<file path="src/rtl/cfdf_fire_scheduler_if.sv">
// Link between the fire scheduler and the nested firing FSM: start/mode
// going down, decoded instruction, argument and completion coming back up.
interface cfdf_fire_scheduler_if;
    logic       start_fsm2;
    logic [1:0] next_instr;
    logic [7:0] instr;
    logic [4:0] arg2;
    logic       done_fsm2;

    modport master (
        output start_fsm2,
        output next_instr,
        input  instr,
        input  arg2,
        input  done_fsm2
    );

    modport slave (
        input  start_fsm2,
        input  next_instr,
        output instr,
        output arg2,
        output done_fsm2
    );
endinterface

</file>
<file path="src/rtl/cfdf_fire_scheduler.sv">
// CFDF fire scheduler: checks FIFO populations against the token rates of the
// decoded instruction, launches SETUP_INSTR / INSTR firings of the nested FSM
// and guards every wait for completion with a watchdog.
module cfdf_fire_scheduler #(
    parameter int buffer_size = 1024,
    parameter int out_size    = 1024,
    parameter int timeout     = 4096,
    parameter int rst_wait    = 2,
    localparam int AW = $clog2(buffer_size),
    localparam int OW = $clog2(out_size)
) (
    input  logic                  clk,
    input  logic                  rst,
    input  logic                  run_i,
    input  logic [AW-1:0]         pop_in_fifo_data_i,
    input  logic [AW-1:0]         pop_in_fifo_command_i,
    input  logic [OW-1:0]         free_out_fifo_i,
    cfdf_fire_scheduler_if.master fsm2,
    output logic                  busy_o,
    output logic                  err_timeout_o,
    output logic                  err_illegal_o,
    output logic [15:0]           fire_count_o
);

    localparam int WW = $clog2(timeout) + 1;

    typedef logic [AW:0] dataRate_t;
    typedef logic [OW:0] outRate_t;

    typedef enum logic [3:0] {
        IDLE,
        CHECK_CMD,
        START_SETUP,
        WAIT_SETUP,
        CHECK_INSTR,
        START_INSTR,
        WAIT_INSTR,
        ERR
    } state_t;

    state_t        state_q, state_d;
    logic [WW-1:0] wd_q, wd_d;
    logic          start_q, start_d;
    logic [1:0]    nextInstr_q, nextInstr_d;
    logic          busy_q, busy_d;
    logic          errTimeout_q, errTimeout_d;
    logic          errIllegal_q, errIllegal_d;
    logic [15:0]   fireCount_q, fireCount_d;

    dataRate_t     needData;
    outRate_t      needOut;
    logic          illegal;
    logic          isRst;
    logic          ratesOk;
    logic          wdExpired;
    logic          instrComplete;

    // Token demand of the current instruction, one bit wider than the FIFO counts
    always_comb begin
        needData = '0;
        needOut  = '0;
        case (fsm2.instr)
            8'd0: begin
                needData = dataRate_t'(fsm2.arg2) + dataRate_t'(1);
                needOut  = outRate_t'(1);
            end
            8'd1: begin
                needData = dataRate_t'(1);
                needOut  = outRate_t'(1);
            end
            8'd2: begin
                needData = dataRate_t'(fsm2.arg2);
                needOut  = outRate_t'(fsm2.arg2);
            end
            default: begin
                needData = '0;
                needOut  = '0;
            end
        endcase
    end

    assign illegal       = (fsm2.instr > 8'd3);
    assign isRst         = (fsm2.instr == 8'd3);
    assign ratesOk       = ({1'b0, pop_in_fifo_data_i} >= needData) &&
                           ({1'b0, free_out_fifo_i} >= needOut);
    assign wdExpired     = (wd_q == WW'(timeout - 1));
    assign instrComplete = isRst ? (wd_q == WW'(rst_wait - 1)) : fsm2.done_fsm2;

    // State register; reset pulls everything back to IDLE from any state
    always_ff @(posedge clk) begin
        if (!rst) begin
            state_q <= IDLE;
        end else begin
            state_q <= state_d;
        end
    end

    // Next-state: completion always takes priority over watchdog expiry
    always_comb begin
        state_d = state_q;
        case (state_q)
            IDLE:        if (run_i) state_d = CHECK_CMD;
            CHECK_CMD: begin
                if (pop_in_fifo_command_i != '0) state_d = START_SETUP;
                else if (!run_i)                 state_d = IDLE;
            end
            START_SETUP: state_d = WAIT_SETUP;
            WAIT_SETUP: begin
                if (fsm2.done_fsm2) state_d = CHECK_INSTR;
                else if (wdExpired) state_d = ERR;
            end
            CHECK_INSTR: begin
                if (illegal)      state_d = CHECK_CMD;
                else if (ratesOk) state_d = START_INSTR;
            end
            START_INSTR: state_d = WAIT_INSTR;
            WAIT_INSTR: begin
                if (instrComplete)  state_d = run_i ? CHECK_CMD : IDLE;
                else if (wdExpired) state_d = ERR;
            end
            ERR:         state_d = ERR;
            default:     state_d = IDLE;
        endcase
    end

    // Output/datapath next values, derived from the upcoming state so outputs are registered Moore
    always_comb begin
        start_d      = (state_d == START_SETUP) || (state_d == START_INSTR);
        nextInstr_d  = nextInstr_q;
        busy_d       = (state_d != IDLE);
        errTimeout_d = errTimeout_q;
        errIllegal_d = errIllegal_q;
        fireCount_d  = fireCount_q;
        wd_d         = '0;
        if (state_d == START_SETUP) nextInstr_d = 2'b00;
        if (state_d == START_INSTR) nextInstr_d = 2'b01;
        if ((state_d == ERR) && (state_q != ERR)) errTimeout_d = 1'b1;
        if ((state_q == CHECK_INSTR) && illegal) errIllegal_d = 1'b1;
        if ((state_q == WAIT_INSTR) && instrComplete) fireCount_d = fireCount_q + 16'd1;
        if (((state_d == WAIT_SETUP) || (state_d == WAIT_INSTR)) && (state_d == state_q)) begin
            wd_d = wd_q + WW'(1);
        end
    end

    // Output and watchdog registers
    always_ff @(posedge clk) begin
        if (!rst) begin
            wd_q         <= '0;
            start_q      <= 1'b0;
            nextInstr_q  <= 2'b00;
            busy_q       <= 1'b0;
            errTimeout_q <= 1'b0;
            errIllegal_q <= 1'b0;
            fireCount_q  <= 16'd0;
        end else begin
            wd_q         <= wd_d;
            start_q      <= start_d;
            nextInstr_q  <= nextInstr_d;
            busy_q       <= busy_d;
            errTimeout_q <= errTimeout_d;
            errIllegal_q <= errIllegal_d;
            fireCount_q  <= fireCount_d;
        end
    end

    assign fsm2.start_fsm2 = start_q;
    assign fsm2.next_instr = nextInstr_q;
    assign busy_o          = busy_q;
    assign err_timeout_o   = errTimeout_q;
    assign err_illegal_o   = errIllegal_q;
    assign fire_count_o    = fireCount_q;

endmodule

</file>
<file path="src/flat_wrapper.sv">
// flat-port wrapper written by rule: the top's interface ports become plain ports
module cfdf_fire_scheduler_flat 
#(
    parameter int buffer_size = 1024,
    parameter int out_size    = 1024,
    parameter int timeout     = 4096,
    parameter int rst_wait    = 2,
    localparam int AW = $clog2(buffer_size),
    localparam int OW = $clog2(out_size)
)
  (clk, rst, run_i, pop_in_fifo_data_i, pop_in_fifo_command_i, free_out_fifo_i, busy_o, err_timeout_o, err_illegal_o, fire_count_o, fsm2_start_fsm2, fsm2_next_instr, fsm2_instr, fsm2_arg2, fsm2_done_fsm2);
  cfdf_fire_scheduler_if fsm2_i ();
  input  logic clk;
  input  logic rst;
  input  logic run_i;
  input  logic [AW-1:0] pop_in_fifo_data_i;
  input  logic [AW-1:0] pop_in_fifo_command_i;
  input  logic [OW-1:0] free_out_fifo_i;
  output logic busy_o;
  output logic err_timeout_o;
  output logic err_illegal_o;
  output logic [15:0] fire_count_o;
  output wire logic [$bits(fsm2_i.start_fsm2)-1:0] fsm2_start_fsm2;
  output wire logic [$bits(fsm2_i.next_instr)-1:0] fsm2_next_instr;
  input wire logic [$bits(fsm2_i.instr)-1:0] fsm2_instr;
  input wire logic [$bits(fsm2_i.arg2)-1:0] fsm2_arg2;
  input wire logic [$bits(fsm2_i.done_fsm2)-1:0] fsm2_done_fsm2;
  assign fsm2_start_fsm2 = fsm2_i.start_fsm2;
  assign fsm2_next_instr = fsm2_i.next_instr;
  assign fsm2_i.instr = fsm2_instr;
  assign fsm2_i.arg2 = fsm2_arg2;
  assign fsm2_i.done_fsm2 = fsm2_done_fsm2;
  cfdf_fire_scheduler #(.buffer_size(buffer_size), .out_size(out_size), .timeout(timeout), .rst_wait(rst_wait)) u_core (.clk(clk), .rst(rst), .run_i(run_i), .pop_in_fifo_data_i(pop_in_fifo_data_i), .pop_in_fifo_command_i(pop_in_fifo_command_i), .free_out_fifo_i(free_out_fifo_i), .fsm2(fsm2_i), .busy_o(busy_o), .err_timeout_o(err_timeout_o), .err_illegal_o(err_illegal_o), .fire_count_o(fire_count_o));
endmodule
</file>
<file path="config.mk">
export PLATFORM = ihp-sg13g2
export DESIGN_NAME = cfdf_fire_scheduler_flat
export DESIGN_NICKNAME = d
export VERILOG_FILES = /design/src/rtl/cfdf_fire_scheduler_if.sv /design/src/rtl/cfdf_fire_scheduler.sv /design/src/flat_wrapper.sv
export SDC_FILE = /design/constraint.sdc
export NUM_CORES = 1
export LEC_CHECK = 0
export ABC_AREA = 1
export BUFFER_PORTS_ARGS = -buffer_cell sg13g2_buf_2
export CAP_MARGIN = 25
export CORE_MARGIN = 24
export CORE_UTILIZATION = 54
export CTS_CLUSTER_DIAMETER = 60
export CTS_CLUSTER_SIZE = 5
export DETAILED_ROUTE_END_ITERATION = 6
export PLACE_DENSITY = 0.85
export SLEW_MARGIN = 20
export SYNTH_ARGS = -nofsm -noshare
export SYNTH_HDL_FRONTEND = slang
export SYNTH_SLANG_ARGS = --single-unit
</file>
<file path="constraint.sdc">
create_clock -name clk -period 2.15 [get_ports clk]
set_clock_uncertainty 0.1 [all_clocks]
set_input_delay 0.215 -clock clk [delete_from_list [all_inputs] [get_ports clk]]
set_output_delay 0.215 -clock clk [all_outputs]
set_load 0.03 [all_outputs]
</file>
==> results of run 1 <==
==> through the flow <==
step,std cells,utilization
6_report,443,0.724
5_1_grt,443,0.724
4_1_cts,439,0.717
3_5_place_dp,427,0.697
3_3_place_gp,426,0.696
2_1_floorplan,356,-
==> routing by layer <==
metal / up-vias / track usage / part of all wire
Metal5: - / 0 / 0
Metal4: 0 / 0 / 0.013
Metal3: 33 / 0.0975 / 0.37
Metal2: 891 / 0.184 / 0.61
Metal1: 1254 / - / -
==> worst paths after layout <==
kind	endpoint	slack, ps
min	u_core.fire_count_o[8]	80
min reg2reg	u_core.err_illegal_o	210
max reg2reg	u_core.wd_q[6]	170
max	u_core.wd_q[6]	170
==> area by class of cell <==
cell class | count | area, um^2
Clock buffer | 9 | 131
Clock inverter | 3 | 16.3
Fill cell | 364 | 2030
Inverter | 40 | 220
Multi-Input combinational cell | 236 | 2130
Sequential cell | 37 | 1810
Tie cell | 38 | 276
Timing Repair Buffer | 80 | 733
==> what timing repair did <==
item / CTS / global route
setup buffers: 0 / 4
pin swaps: 0 / 2
hold buffers: 0 / 0
gates resized for setup: 1 / 2
endpoints found under the setup margin: 2 / 9
==> kinds of logic after synthesis <==
family                 after synthesis  synth area share
AO/OA/AOI/OAI                       29            0.0632
XOR/XNOR                            15            0.0516
buffers and inverters               45            0.0649
flip-flops                          37             0.429
other                                2           0.00344
AND/OR/NAND/NOR                    192             0.388
==> report_power, final <==
group / switching, W / total [W] / internal [W]
Combinational: 0.0000735 / 0.000129 / 0.0000551
Clock: 0.000153 / 0.000310 / 0.000157
Sequential: 0.00000700 / 0.000952 / 0.000945
Total: 0.000233 / 0.00139 / 0.00116
==> critical path: stages (launching register included) <==
cell	delay [ps]
dfrbpq_1	220
nand3_1	150
nor2b_2	100
nand2_2	70
nor2b_2	80
nand3_1	120
nor3_2	100
nand4_1	170
nand2_1	80
nand2_1	80
nand2_1	60
inv_1	50
nand2_1	50
nand2_2	50
nand3_1	50
buf_4	100
buf_8	70
buf_4	110
nor2b_1	40
==> sequential cells by signal, summed over array words and instances (netlist names) <==
register / cells
u_core.state_q: 3
u_core.fsm2.next_instr: 1
u_core.fsm2.start_fsm2: 1
u_core.busy_o: 1
u_core.err_illegal_o: 1
u_core.fire_count_o: 16
u_core.err_timeout_o: 1
u_core.wd_q: 13
==> cell usage in the layout (no fill, tap or decap) <==
cell type  instances
a21oi_1           20
buf_1             10
buf_8              1
xor2_1             5
and2_1             3
nor3_1            18
inv_1             42
nand3_1           18
nand2_1           57
nor4_1             7
nor2b_1           13
buf_2             67
o21ai_1            7
a22oi_1            2
dfrbpq_1          37
tiehi             37
nand2_2            3
tielo              1
nor3_2             3
inv_2              1
nand4_1            4
xnor2_1           10
nor2_2             1
nand2b_1           5
nor2_1            48
buf_4             11
nor2b_2           12
==> results by stage, run 1 <==
Layout:
- The net count of the finished layout is 489.
- 0 antenna diodes ended up in the layout.
- Of the cells placed in the final design, the portion with a size suffix greater than 1 is 0.223.
- The area growth from synthesis to layout is 25.9%.
- The finished layout cell area is 5320 um^2.

Timing:
- The achievable frequency is 0.506 GHz.
- Setup violations remaining at the end of the flow were counted as 0.
- Hold is met by 78.7 ps.
- The relative max-transition margin is 0.918.
- Of the available clock period, the critical path in the final layout requires 0.919.
- The final setup TNS is 0 ps.
- The number of max-fanout violations in the final report is 0.
- The final hold violation count was 0.
- The minimum clock period after layout is 1980 ps.
- The transition time of the tightest slew-check pin is 205 ps.
- Setup repair after global routing left no endpoint under its margin.
- The max-slew violation total from the final report is 0.
- The final worst slack is 174 ps.

Die:
- The starting density of the core is 0.575.
- The die covers 18,600 um^2.
- 69 I/O pins were placed.
- The width of the die is 136 um.
- The floorplan has 22 rows.
- The area of the placeable core is 7340 um^2.
- The well-tap cell count is 0.
- The chip height is 136 um.

GRT:
- The first-pass GRT wire length is 14,100 um.
- The maximum number of pins on one net before global-route repair is 9.
- The total global routing overflow is 0.
- The number of antenna violations at the first check in global routing was 0.
- The combined global-route utilization of all metal layers is 0.0678.
- The number of global-route vias before repair was 2,339.

Critical path:
- The maximum net fanout on the critical path is 8.
- The critical path in this run is classified as reg -> reg.
- Data arrives at the worst endpoint at 1980 ps.
- Measured in cells, the most critical reg-to-reg path has a length of 18.
- The start point of the critical path is u_core.wd_q[1].
- For the worst setup path, the data required time is 2160 ps.
- The worst setup path is captured at a flop.
- The startpoint class of the critical path is a flop.
- The reg-to-reg startpoint is u_core.wd_q[1].

Drt:
- The final routed wire length divided by cell count is 20.0 um.
- The total number of vias is 2,178.
- The Metal2 wire length is 5420 um.
- The routed wire length is 8840 um.
- The amount of wire on Metal3 after detailed routing is 3310 um.
- After detailed routing, the number of vias per cell comes to 4.92.
- The detail route stage leaves a number of antenna-violating nets equal to 0.
- After detailed routing, the number of remaining DRC violations is 0.
- The first detailed-routing pass took 4 iterations.
- For this block, the initial DRC count from the detailed router was 148.
- The Metal4 wire length is 112 um.

Clocking:
- After clock tree synthesis, the clock-pin slew on the worst setup and hold paths is 40 ps.
- The number of buffers created by CTS is 9.
- The H-tree level count is 3.
- The clock sink count is 37.
- The master cell of the clock root buffer is buf_4.
- The deepest clock path buffer count is 2.
- The clock insertion delay at the later pin of the skew report is 220 ps.
- TritonCTS built the clock tree.

Min path:
- The worst hold path passes through 3 cells.
- The worst hold path startpoint is rst.
- The path class of the tightest hold or removal check is in -> reg.

Synth:
- The synthesis-stage register bit count is 37.
- Ranked by total cell area, the synthesized netlist is headed by dfrbpq_1 (43%), nand2_1 (9.8%), nor2_1 (8.3%).
- The area share of the leading cell type in the synthesized netlist is 0.429.
- The mapped netlist covers 4220 um^2.
- After synthesis, the mean cell area works out to 13.2 um^2.
- For this run, the leading register cell type out of synthesis is dfrbpq_1.
- dfrbpq_1 takes more of the synthesized area than any other cell.
- In the synthesized netlist, the number of instances is 320.
- The post-synthesis sequential area ratio is 0.429.
- Counting instances in the post-synthesis netlist gives the leading cell types as nand2_1 (57), nor2_1 (48), inv_1 (39).
- For this run, the number of Yosys warnings is 1.
- The post-synthesis cell type count is 26.
- Among all cell types in the netlist, the one instantiated most often is nand2_1.

Placed design:
- The total of buffers placed on input and output ports is 67.
- Summed over all nets, the half-perimeter wirelength after detailed placement is 7710 um.
- After detailed placement, the total cell area comes to 5120 um^2.
- Timing analysis after detailed placement gives a worst setup slack of -107 ps.
- Routability-driven placement finished with a final weighted congestion of 0.497.

Job:
- The number of maximum-capacitance violations is 0.

Power and ir drop:
- Summed over all cells, the static leakage comes to 151 nW.
- The worst vdd rail ir drop is 6.56 mV.
- Power comes to 0.00139 W.
- For this design the ratio of total power to cell area is 262 nW/um^2.

Outcome:
- The run finished with clean final reports.
(Power assumes the default switching activity.)
==> inputs of run 2 (changes only) <==
--- a/config.mk
+++ b/config.mk
@@ -8,12 +8,14 @@
 export ABC_AREA = 1
 export BUFFER_PORTS_ARGS = -buffer_cell sg13g2_buf_2
 export CAP_MARGIN = 25
+export CELL_PAD_IN_SITES_DETAIL_PLACEMENT = 1
+export CELL_PAD_IN_SITES_GLOBAL_PLACEMENT = 2
 export CORE_MARGIN = 24
-export CORE_UTILIZATION = 54
+export CORE_UTILIZATION = 32
 export CTS_CLUSTER_DIAMETER = 60
 export CTS_CLUSTER_SIZE = 5
 export DETAILED_ROUTE_END_ITERATION = 6
-export PLACE_DENSITY = 0.85
+export PLACE_DENSITY = 0.84
 export SLEW_MARGIN = 20
 export SYNTH_ARGS = -nofsm -noshare
 export SYNTH_HDL_FRONTEND = slang
==> run 2 against run 1 <==
Against the previous run:
- global-route usage shrank 1.6 points
- die area increased by 43%
- first-iteration DRC count is 45% lower
- sequential share of layout area rose by 0.34 points
- combinational power barely moved
- final cell count down 0.90%
- register-to-register slack improved by 100 ps
- fmax rose by 5.5%
- via count grew 1.1%
==> results by stage, run 2 (same netlist as run 1, synthesis figures left out) <==
Outcome:
- Result of the run: finished, final reports clean (unchanged).

Timing:
- The relative max-transition margin was 0.913 (was 0.918).
- The transition time of the tightest slew-check pin is 217 ps (was 205 ps).
- The post-route clock period utilization came to 0.871 (was 0.919).
- The final worst slack is 277 ps (was 174 ps).
- The max-slew violation total from the final report came to 0 (unchanged).
- The number of max-fanout violations in the final report is 0 (unchanged).
- The final hold violation count is 0 (unchanged).
- The minimum clock period after layout is 1870 ps (was 1980 ps).
- The achievable frequency is 0.534 GHz (was 0.506 GHz).
- The final setup TNS came to 0 ps (unchanged).
- Setup repair after global routing missed its margin: false (unchanged).
- The final count of negative-setup-slack endpoints is 0 (unchanged).

Critical path:
- The cell with the most instances on the worst path is nand2_1 (unchanged).
- The maximum net fanout on the critical path is 7 (was 8).
- The delay of the slowest critical-path stage is 220 ps (about the same).
- The slowest cell on the critical path is dfrbpq_1 (unchanged).
- Cell-by-cell listing of the critical path: nand3_1, nor2b_2, nand2_2, nor2b_2, nand3_1, nor3_2, nand4_1, nand2_1, nand2_1, nand2_1, inv_1, nand2_1, nand2_2, nand3_1, buf_4, nor2b_2 (was nand3_1, nor2b_2, nand2_2, nor2b_2, nand3_1, nor3_2, nand4_1, nand2_1, nand2_1, nand2_1, inv_1, nand2_1, nand2_2, nand3_1, buf_4, buf_8, buf_4, nor2b_1).
- The type of destination of the critical path is a flop (unchanged).
- The arrival time of the worst setup path is 1890 ps (was 1980 ps).
- The top cell family by delay on the critical path was simple AND/OR/NAND/NOR gates (unchanged).
- The critical path required time came to 2160 ps (about the same).
- The number of buffer and inverter instances along the worst setup path is 2 (was 4).
- The startpoint class of the critical path is a flop (unchanged).
- The type of the setup path with the least slack is reg -> reg (unchanged).

Clocking:
- The number of buffers created by CTS is 9 (unchanged).
- The post-CTS setup repair buffer count is 0 (unchanged).
- The clock tree from TritonCTS is done (unchanged).
- The clock transition at the registers of the reported paths is 40 ps (about the same).
- The clock sink count is 37 (unchanged).
- The master cell of the clock root buffer is buf_4 (unchanged).
- The deepest clock path buffer count was 2 (unchanged).
- The number of instances resized during post-cts repair is 0 (was 1).
- The clock insertion delay at the later pin of the skew report is 230 ps (was 220 ps).
- The quantity of hold-fixing buffers added after cts is 0 (unchanged).
- The H-tree level count is 3 (unchanged).

Power and ir drop:
- The part of the power in registers is 0.681 (was 0.685).
- The power density over the cells is 266 nW/um^2 (was 262 nW/um^2).
- The proportion of total power due to net switching is 0.173 (was 0.168).
- The switching component of the power is 0.000242 W (was 0.000233 W).
- The portion of total power attributed to combinational logic is 0.091 (was 0.093).
- The total leakage power is 428 nW (was 151 nW).
- The worst vdd rail ir drop came to 2.68 mV (was 6.56 mV).
- The internal portion of total power came to 0.00116 W (about the same).
- The clock share of power is 0.228 (was 0.223).

Die:
- The well-tap cell count is 0 (unchanged).
- The area of the placeable core was 12,600 um^2 (was 7340 um^2).
- The site row count is 29 (was 22).
- The chip height is 163 um (was 136 um).
- The starting density of the core is 0.336 (was 0.575).
- The width of the die is 163 um (was 136 um).
- The count of boundary I/O pins is 69 (unchanged).
- The area of the die is 26,500 um^2 (was 18,600 um^2).

Min path:
- The worst hold-check path type is in -> reg (unchanged).

Placed design:
- The worst slack at placement is 164 ps (was -107 ps).
- The final RePlAce weighted congestion is 0.516 (was 0.497).
- The HPWL after detailed placement is 8260 um (was 7710 um).
- The total of buffers placed on input and output ports is 67 (unchanged).
- The placed cell count is 427 (unchanged).
- The total cell area at the placement stage is 5120 um^2 (about the same).

GRT:
- The total global routing overflow is 0 (unchanged).
- The first-pass GRT wire length is 15,200 um (was 14,100 um).
- The number of antenna violations at the first check in global routing is 0 (unchanged).
- The combined global-route utilization of all metal layers is 0.0514 (was 0.0678).
- The maximum number of pins on one net before global-route repair is 9 (unchanged).
- The number of global-route vias before repair is 2,413 (was 2,339).

Drt:
- The mean number of vias per cell is 5.02 (was 4.92).
- The number of nets with antenna violations after detailed routing is 0 (unchanged).
- The Metal2 wire length is 5560 um (was 5420 um).
- The first-pass iteration count of the detailed router came to 4 (unchanged).
- The DRC violation count after routing is 0 (unchanged).
- The Metal4 wire length was 68 um (was 112 um).
- The final routed wire length divided by cell count was 21.9 um (was 20.0 um).
- The total number of vias is 2,203 (was 2,178).
- The routed wire length is 9630 um (was 8840 um).
- The amount of wire on Metal3 after detailed routing is 4000 um (was 3310 um).
- The count of routing violations after the opening detailed-route iteration came to 82 (was 148).

Layout:
- The commonest non-fill, non-tap cell in the layout is buf_2 (unchanged).
- The number of nets in the finished design came to 485 (was 489).
- The final cell count without fillers is 439 (was 443).
- The finished layout cell area came to 5260 um^2 (was 5320 um^2).
- The fraction of final layout cells with drive strength greater than 1 is 0.221 (was 0.223).
- The flip-flop count of the largest register after layout is 16 (unchanged).
- The growth of design area from synthesis to finish is 24.7% (was 25.9%).
- The number of fill cells in the layout is 979 (was 364).
- Commonest non-fill, non-tap cells in the layout: buf_2 (67), nand2_1 (57), nor2_1 (48) (unchanged).
- The number of diodes is 0 (unchanged).

Job:
- The number of maximum-capacitance violations was 0 (unchanged).
run 2: worst paths after layout:
kind / start / cells past startpoint / slack (ps) / to
worst min-delay path: rst / 3 / 80 / u_core.fire_count_o[9]
worst max-delay path: u_core.wd_q[1] / 16 / 280 / u_core.wd_q[8]
worst max register to register: u_core.wd_q[1] / 16 / 280 / u_core.wd_q[8]
worst min register to register: u_core.err_illegal_o / 2 / 200 / u_core.err_illegal_o
run 2: power by group through the flow:
stage	clock (W)	combinational, W	sequential [W]
floorplan	0	0.0000688	0.000967
global placement	0	0.000125	0.000964
detailed placement	0	0.000127	0.000964
CTS	0.000332	0.000127	0.000952
global route	0.000362	0.000145	0.000951
finish	0.000319	0.000127	0.000952
run 2: through the flow:
stage               total power, W  hold WS [ps]  utilization
floorplan                  0.00104           201            -
global placement           0.00109           185        0.407
detailed placement         0.00109           190        0.407
CTS                        0.00141          77.1        0.419
global route               0.00146          74.2        0.419
finish                     0.00140          81.8        0.419
run 2: worst reg2reg max path: cells and delay by family (launching register included):
family	cells	stage delay (ps)
buffers and inverters	2	190
DFF	1	220
and+or+nand+nor	14	1260
run 2: area by class of cell:
type,instances,area (um^2),share of cell area
inverters,40,220,0.0417
flip-flops and latches,37,1810,0.344
multi-input cells,236,2120,0.403
repair buffers,76,688,0.131
clock inverters,3,16.3,0.00310
clock buffers,9,131,0.0248
tie cells,38,276,0.0524
run 2: layer usage:
| metal | vias to the layer above | track usage | share of wire |
|---|---|---|---|
| Metal1 | 1247 | - | - |
| Metal2 | 938 | 0.134 | 0.58 |
| Metal3 | 18 | 0.0781 | 0.42 |
| Metal4 | 0 | 0 | 0.0071 |
| Metal5 | - | 0 | 0 |
==> inputs of run 3 (changes only) <==
--- a/config.mk
+++ b/config.mk
@@ -16,6 +16,7 @@
 export CTS_CLUSTER_SIZE = 5
 export DETAILED_ROUTE_END_ITERATION = 6
 export PLACE_DENSITY = 0.84
+export RECOVER_POWER = 100
 export SLEW_MARGIN = 20
 export SYNTH_ARGS = -nofsm -noshare
 export SYNTH_HDL_FRONTEND = slang
==> run 3 against run 2 <==
Against the previous run:
- final cell count unchanged
- clock-buffer cell count unchanged
- die area unchanged
- utilization down 0.43 points
- hold slack better by 1.0 ps
- critical path type unchanged
- via count up 0.27%
==> results by stage, run 3 (same netlist as run 1, synthesis figures left out) <==
Outcome:
- Result of the run: finished, final reports clean (unchanged).

Clocking:
- The clock tree from TritonCTS is done (unchanged).
- The clock sink count is 37 (unchanged).
- The master cell of the clock root buffer is buf_4 (unchanged).
- The H-tree level count is 3 (unchanged).
- The deepest clock path buffer count came to 2 (unchanged).
- The clock insertion delay at the later pin of the skew report is 230 ps (about the same).
- The quantity of hold-fixing buffers added after cts was 0 (unchanged).
- The number of instances resized during post-cts repair is 0 (unchanged).
- The clock transition at the registers of the reported paths is 40 ps (about the same).
- The post-CTS setup repair buffer count is 0 (unchanged).
- The number of buffers created by CTS is 9 (unchanged).

Drt:
- The amount of wire on Metal3 after detailed routing came to 4040 um (was 4000 um).
- The Metal4 wire length is 91 um (was 68 um).
- The count of routing violations after the opening detailed-route iteration is 94 (was 82).
- The final routed wire length divided by cell count is 22.0 um (was 21.9 um).
- The DRC violation count after routing is 0 (unchanged).
- The routed wire length is 9660 um (was 9630 um).
- The first-pass iteration count of the detailed router is 4 (unchanged).
- The mean number of vias per cell is 5.03 (was 5.02).
- The total number of vias is 2,209 (was 2,203).
- The number of nets with antenna violations after detailed routing came to 0 (unchanged).
- The Metal2 wire length is 5530 um (was 5560 um).

Critical path:
- The type of destination of the critical path was a flop (unchanged).
- Cell-by-cell listing of the critical path: nand3_1, nor2b_2, nand2_2, nor2b_2, nand3_1, nor3_2, nand4_1, nand2_1, nand2_1, nand2_1, inv_1, nand2_1, nand2_1, nand3_1, buf_2, nor2b_2 (was nand3_1, nor2b_2, nand2_2, nor2b_2, nand3_1, nor3_2, nand4_1, nand2_1, nand2_1, nand2_1, inv_1, nand2_1, nand2_2, nand3_1, buf_4, nor2b_2).
- The delay of the slowest critical-path stage came to 220 ps (about the same).
- The critical path required time is 2160 ps (about the same).
- The startpoint class of the critical path is a flop (unchanged).
- The number of buffer and inverter instances along the worst setup path was 2 (unchanged).
- The maximum net fanout on the critical path is 7 (unchanged).
- The cell with the most instances on the worst path is nand2_1 (unchanged).
- The top cell family by delay on the critical path is simple AND/OR/NAND/NOR gates (unchanged).
- The type of the setup path with the least slack is reg -> reg (unchanged).
- The arrival time of the worst setup path is 1910 ps (was 1890 ps).
- The slowest cell on the critical path is dfrbpq_1 (unchanged).

Power and ir drop:
- The worst vdd rail ir drop is 2.88 mV (was 2.68 mV).
- The total leakage power came to 428 nW (about the same).
- The power density over the cells was 268 nW/um^2 (was 266 nW/um^2).

Die:
- The starting density of the core was 0.336 (unchanged).
- The area of the placeable core is 12,600 um^2 (unchanged).
- The site row count came to 29 (unchanged).
- The area of the die is 26,500 um^2 (unchanged).
- The chip height came to 163 um (unchanged).
- The width of the die is 163 um (unchanged).
- The well-tap cell count is 0 (unchanged).
- The count of boundary I/O pins is 69 (unchanged).

Placed design:
- The total cell area at the placement stage came to 5120 um^2 (unchanged).
- The final RePlAce weighted congestion is 0.516 (unchanged).
- The HPWL after detailed placement is 8260 um (unchanged).
- The total of buffers placed on input and output ports is 67 (unchanged).

GRT:
- The first-pass GRT wire length is 15,200 um (unchanged).
- The total global routing overflow came to 0 (unchanged).
- The number of antenna violations at the first check in global routing is 0 (unchanged).
- The number of global-route vias before repair was 2,413 (unchanged).
- The maximum number of pins on one net before global-route repair is 9 (unchanged).
- The combined global-route utilization of all metal layers was 0.0514 (unchanged).

Timing:
- The final setup TNS was 0 ps (unchanged).
- The minimum clock period after layout is 1900 ps (was 1870 ps).
- The relative max-transition margin was 0.915 (was 0.913).
- The max-slew violation total from the final report was 0 (unchanged).
- The transition time of the tightest slew-check pin was 213 ps (was 217 ps).
- The final hold violation count is 0 (unchanged).
- Setup repair after global routing missed its margin: false (unchanged).
- The post-route clock period utilization is 0.881 (was 0.871).
- The number of max-fanout violations in the final report is 0 (unchanged).
- The final count of negative-setup-slack endpoints was 0 (unchanged).
- The achievable frequency is 0.528 GHz (was 0.534 GHz).

Layout:
- The number of diodes is 0 (unchanged).
- The number of nets in the finished design came to 485 (unchanged).
- The register area is 1810 um^2 (unchanged).
- The flip-flop count of the largest register after layout came to 16 (unchanged).
- The growth of design area from synthesis to finish came to 23.4% (was 24.7%).
- Commonest non-fill, non-tap cells in the layout: nand2_1 (58), nor2_1 (48), buf_2 (48) (was buf_2 (67), nand2_1 (57), nor2_1 (48)).
- The final core utilization is 0.414 (was 0.419).
- The number of fill cells in the layout is 991 (was 979).
- The finished layout cell area is 5210 um^2 (was 5260 um^2).
- The commonest non-fill, non-tap cell in the layout was nand2_1 (was buf_2).
- The combined area of the multi-input logic cells is 2120 um^2 (about the same).
- The fraction of final layout cells with drive strength greater than 1 is 0.169 (was 0.221).

Job:
- The number of maximum-capacitance violations is 0 (unchanged).

Min path:
- The worst hold-check path type is in -> reg (unchanged).
==> run 3: cell count changes in the layout (fill, tap and decap cells not counted) <==
cell | before | now
inv_1 | 42 | 43
buf_1 | 7 | 28
nand2_2 | 3 | 2
buf_4 | 11 | 9
inv_2 | 1 | 0
nand2_1 | 57 | 58
buf_2 | 67 | 48
==> run 3: path summary, 6_finish.rpt <==
kind	start	end	slack (ps)	cells past startpoint
setup / recovery	u_core.wd_q[1]	u_core.wd_q[8]	250	16
hold / removal	rst	u_core.fire_count_o[9]	80	3
setup reg to reg	u_core.wd_q[1]	u_core.wd_q[8]	250	16
hold reg to reg	u_core.err_illegal_o	u_core.err_illegal_o	200	2
==> run 3: layout make-up <==
type | instances | share of cell area
tie cells | 38 | 0.0529
clock buffers | 9 | 0.0251
clock inverters | 3 | 0.00313
repair buffers | 76 | 0.123
flip-flops and latches | 37 | 0.348
multi-input cells | 236 | 0.406
inverters | 40 | 0.0418
==> run 3: worst register-to-register path, delay by kind of cell, from the launching register on <==
family                 cells  stage delay [ps]
buffers and inverters      2              200
flip-flops                 1              220
AND/OR/NAND/NOR           14             1270
==> run 3: power by group <==
part           switching, W  total, W  internal, W
registers        0.00000716  0.000952     0.000945
clock network      0.000160  0.000318     0.000157
logic             0.0000731  0.000123    0.0000503
total              0.000241   0.00139      0.00115
==> run 3: routing by layer <==
| metal | GRT usage | vias up | part of all wire |
|---|---|---|---|
| Metal1 | - | 1246 | - |
| Metal4 | 0 | 0 | 0.0094 |
| Metal5 | 0 | - | 0 |
| Metal3 | 0.0781 | 22 | 0.42 |
| Metal2 | 0.134 | 941 | 0.57 |
==> run 3: through the flow <==
step	cells	power, W	setup WS, ps	hold slack, ps
6_report	439	0.00139	255	82.8
3_3_place_gp	427	0.00109	200	185
4_1_cts	439	0.00141	230	77.1
2_1_floorplan	356	0.00104	384	201
3_5_place_dp	427	0.00109	164	190
5_1_grt	439	0.00146	20.2	74.2
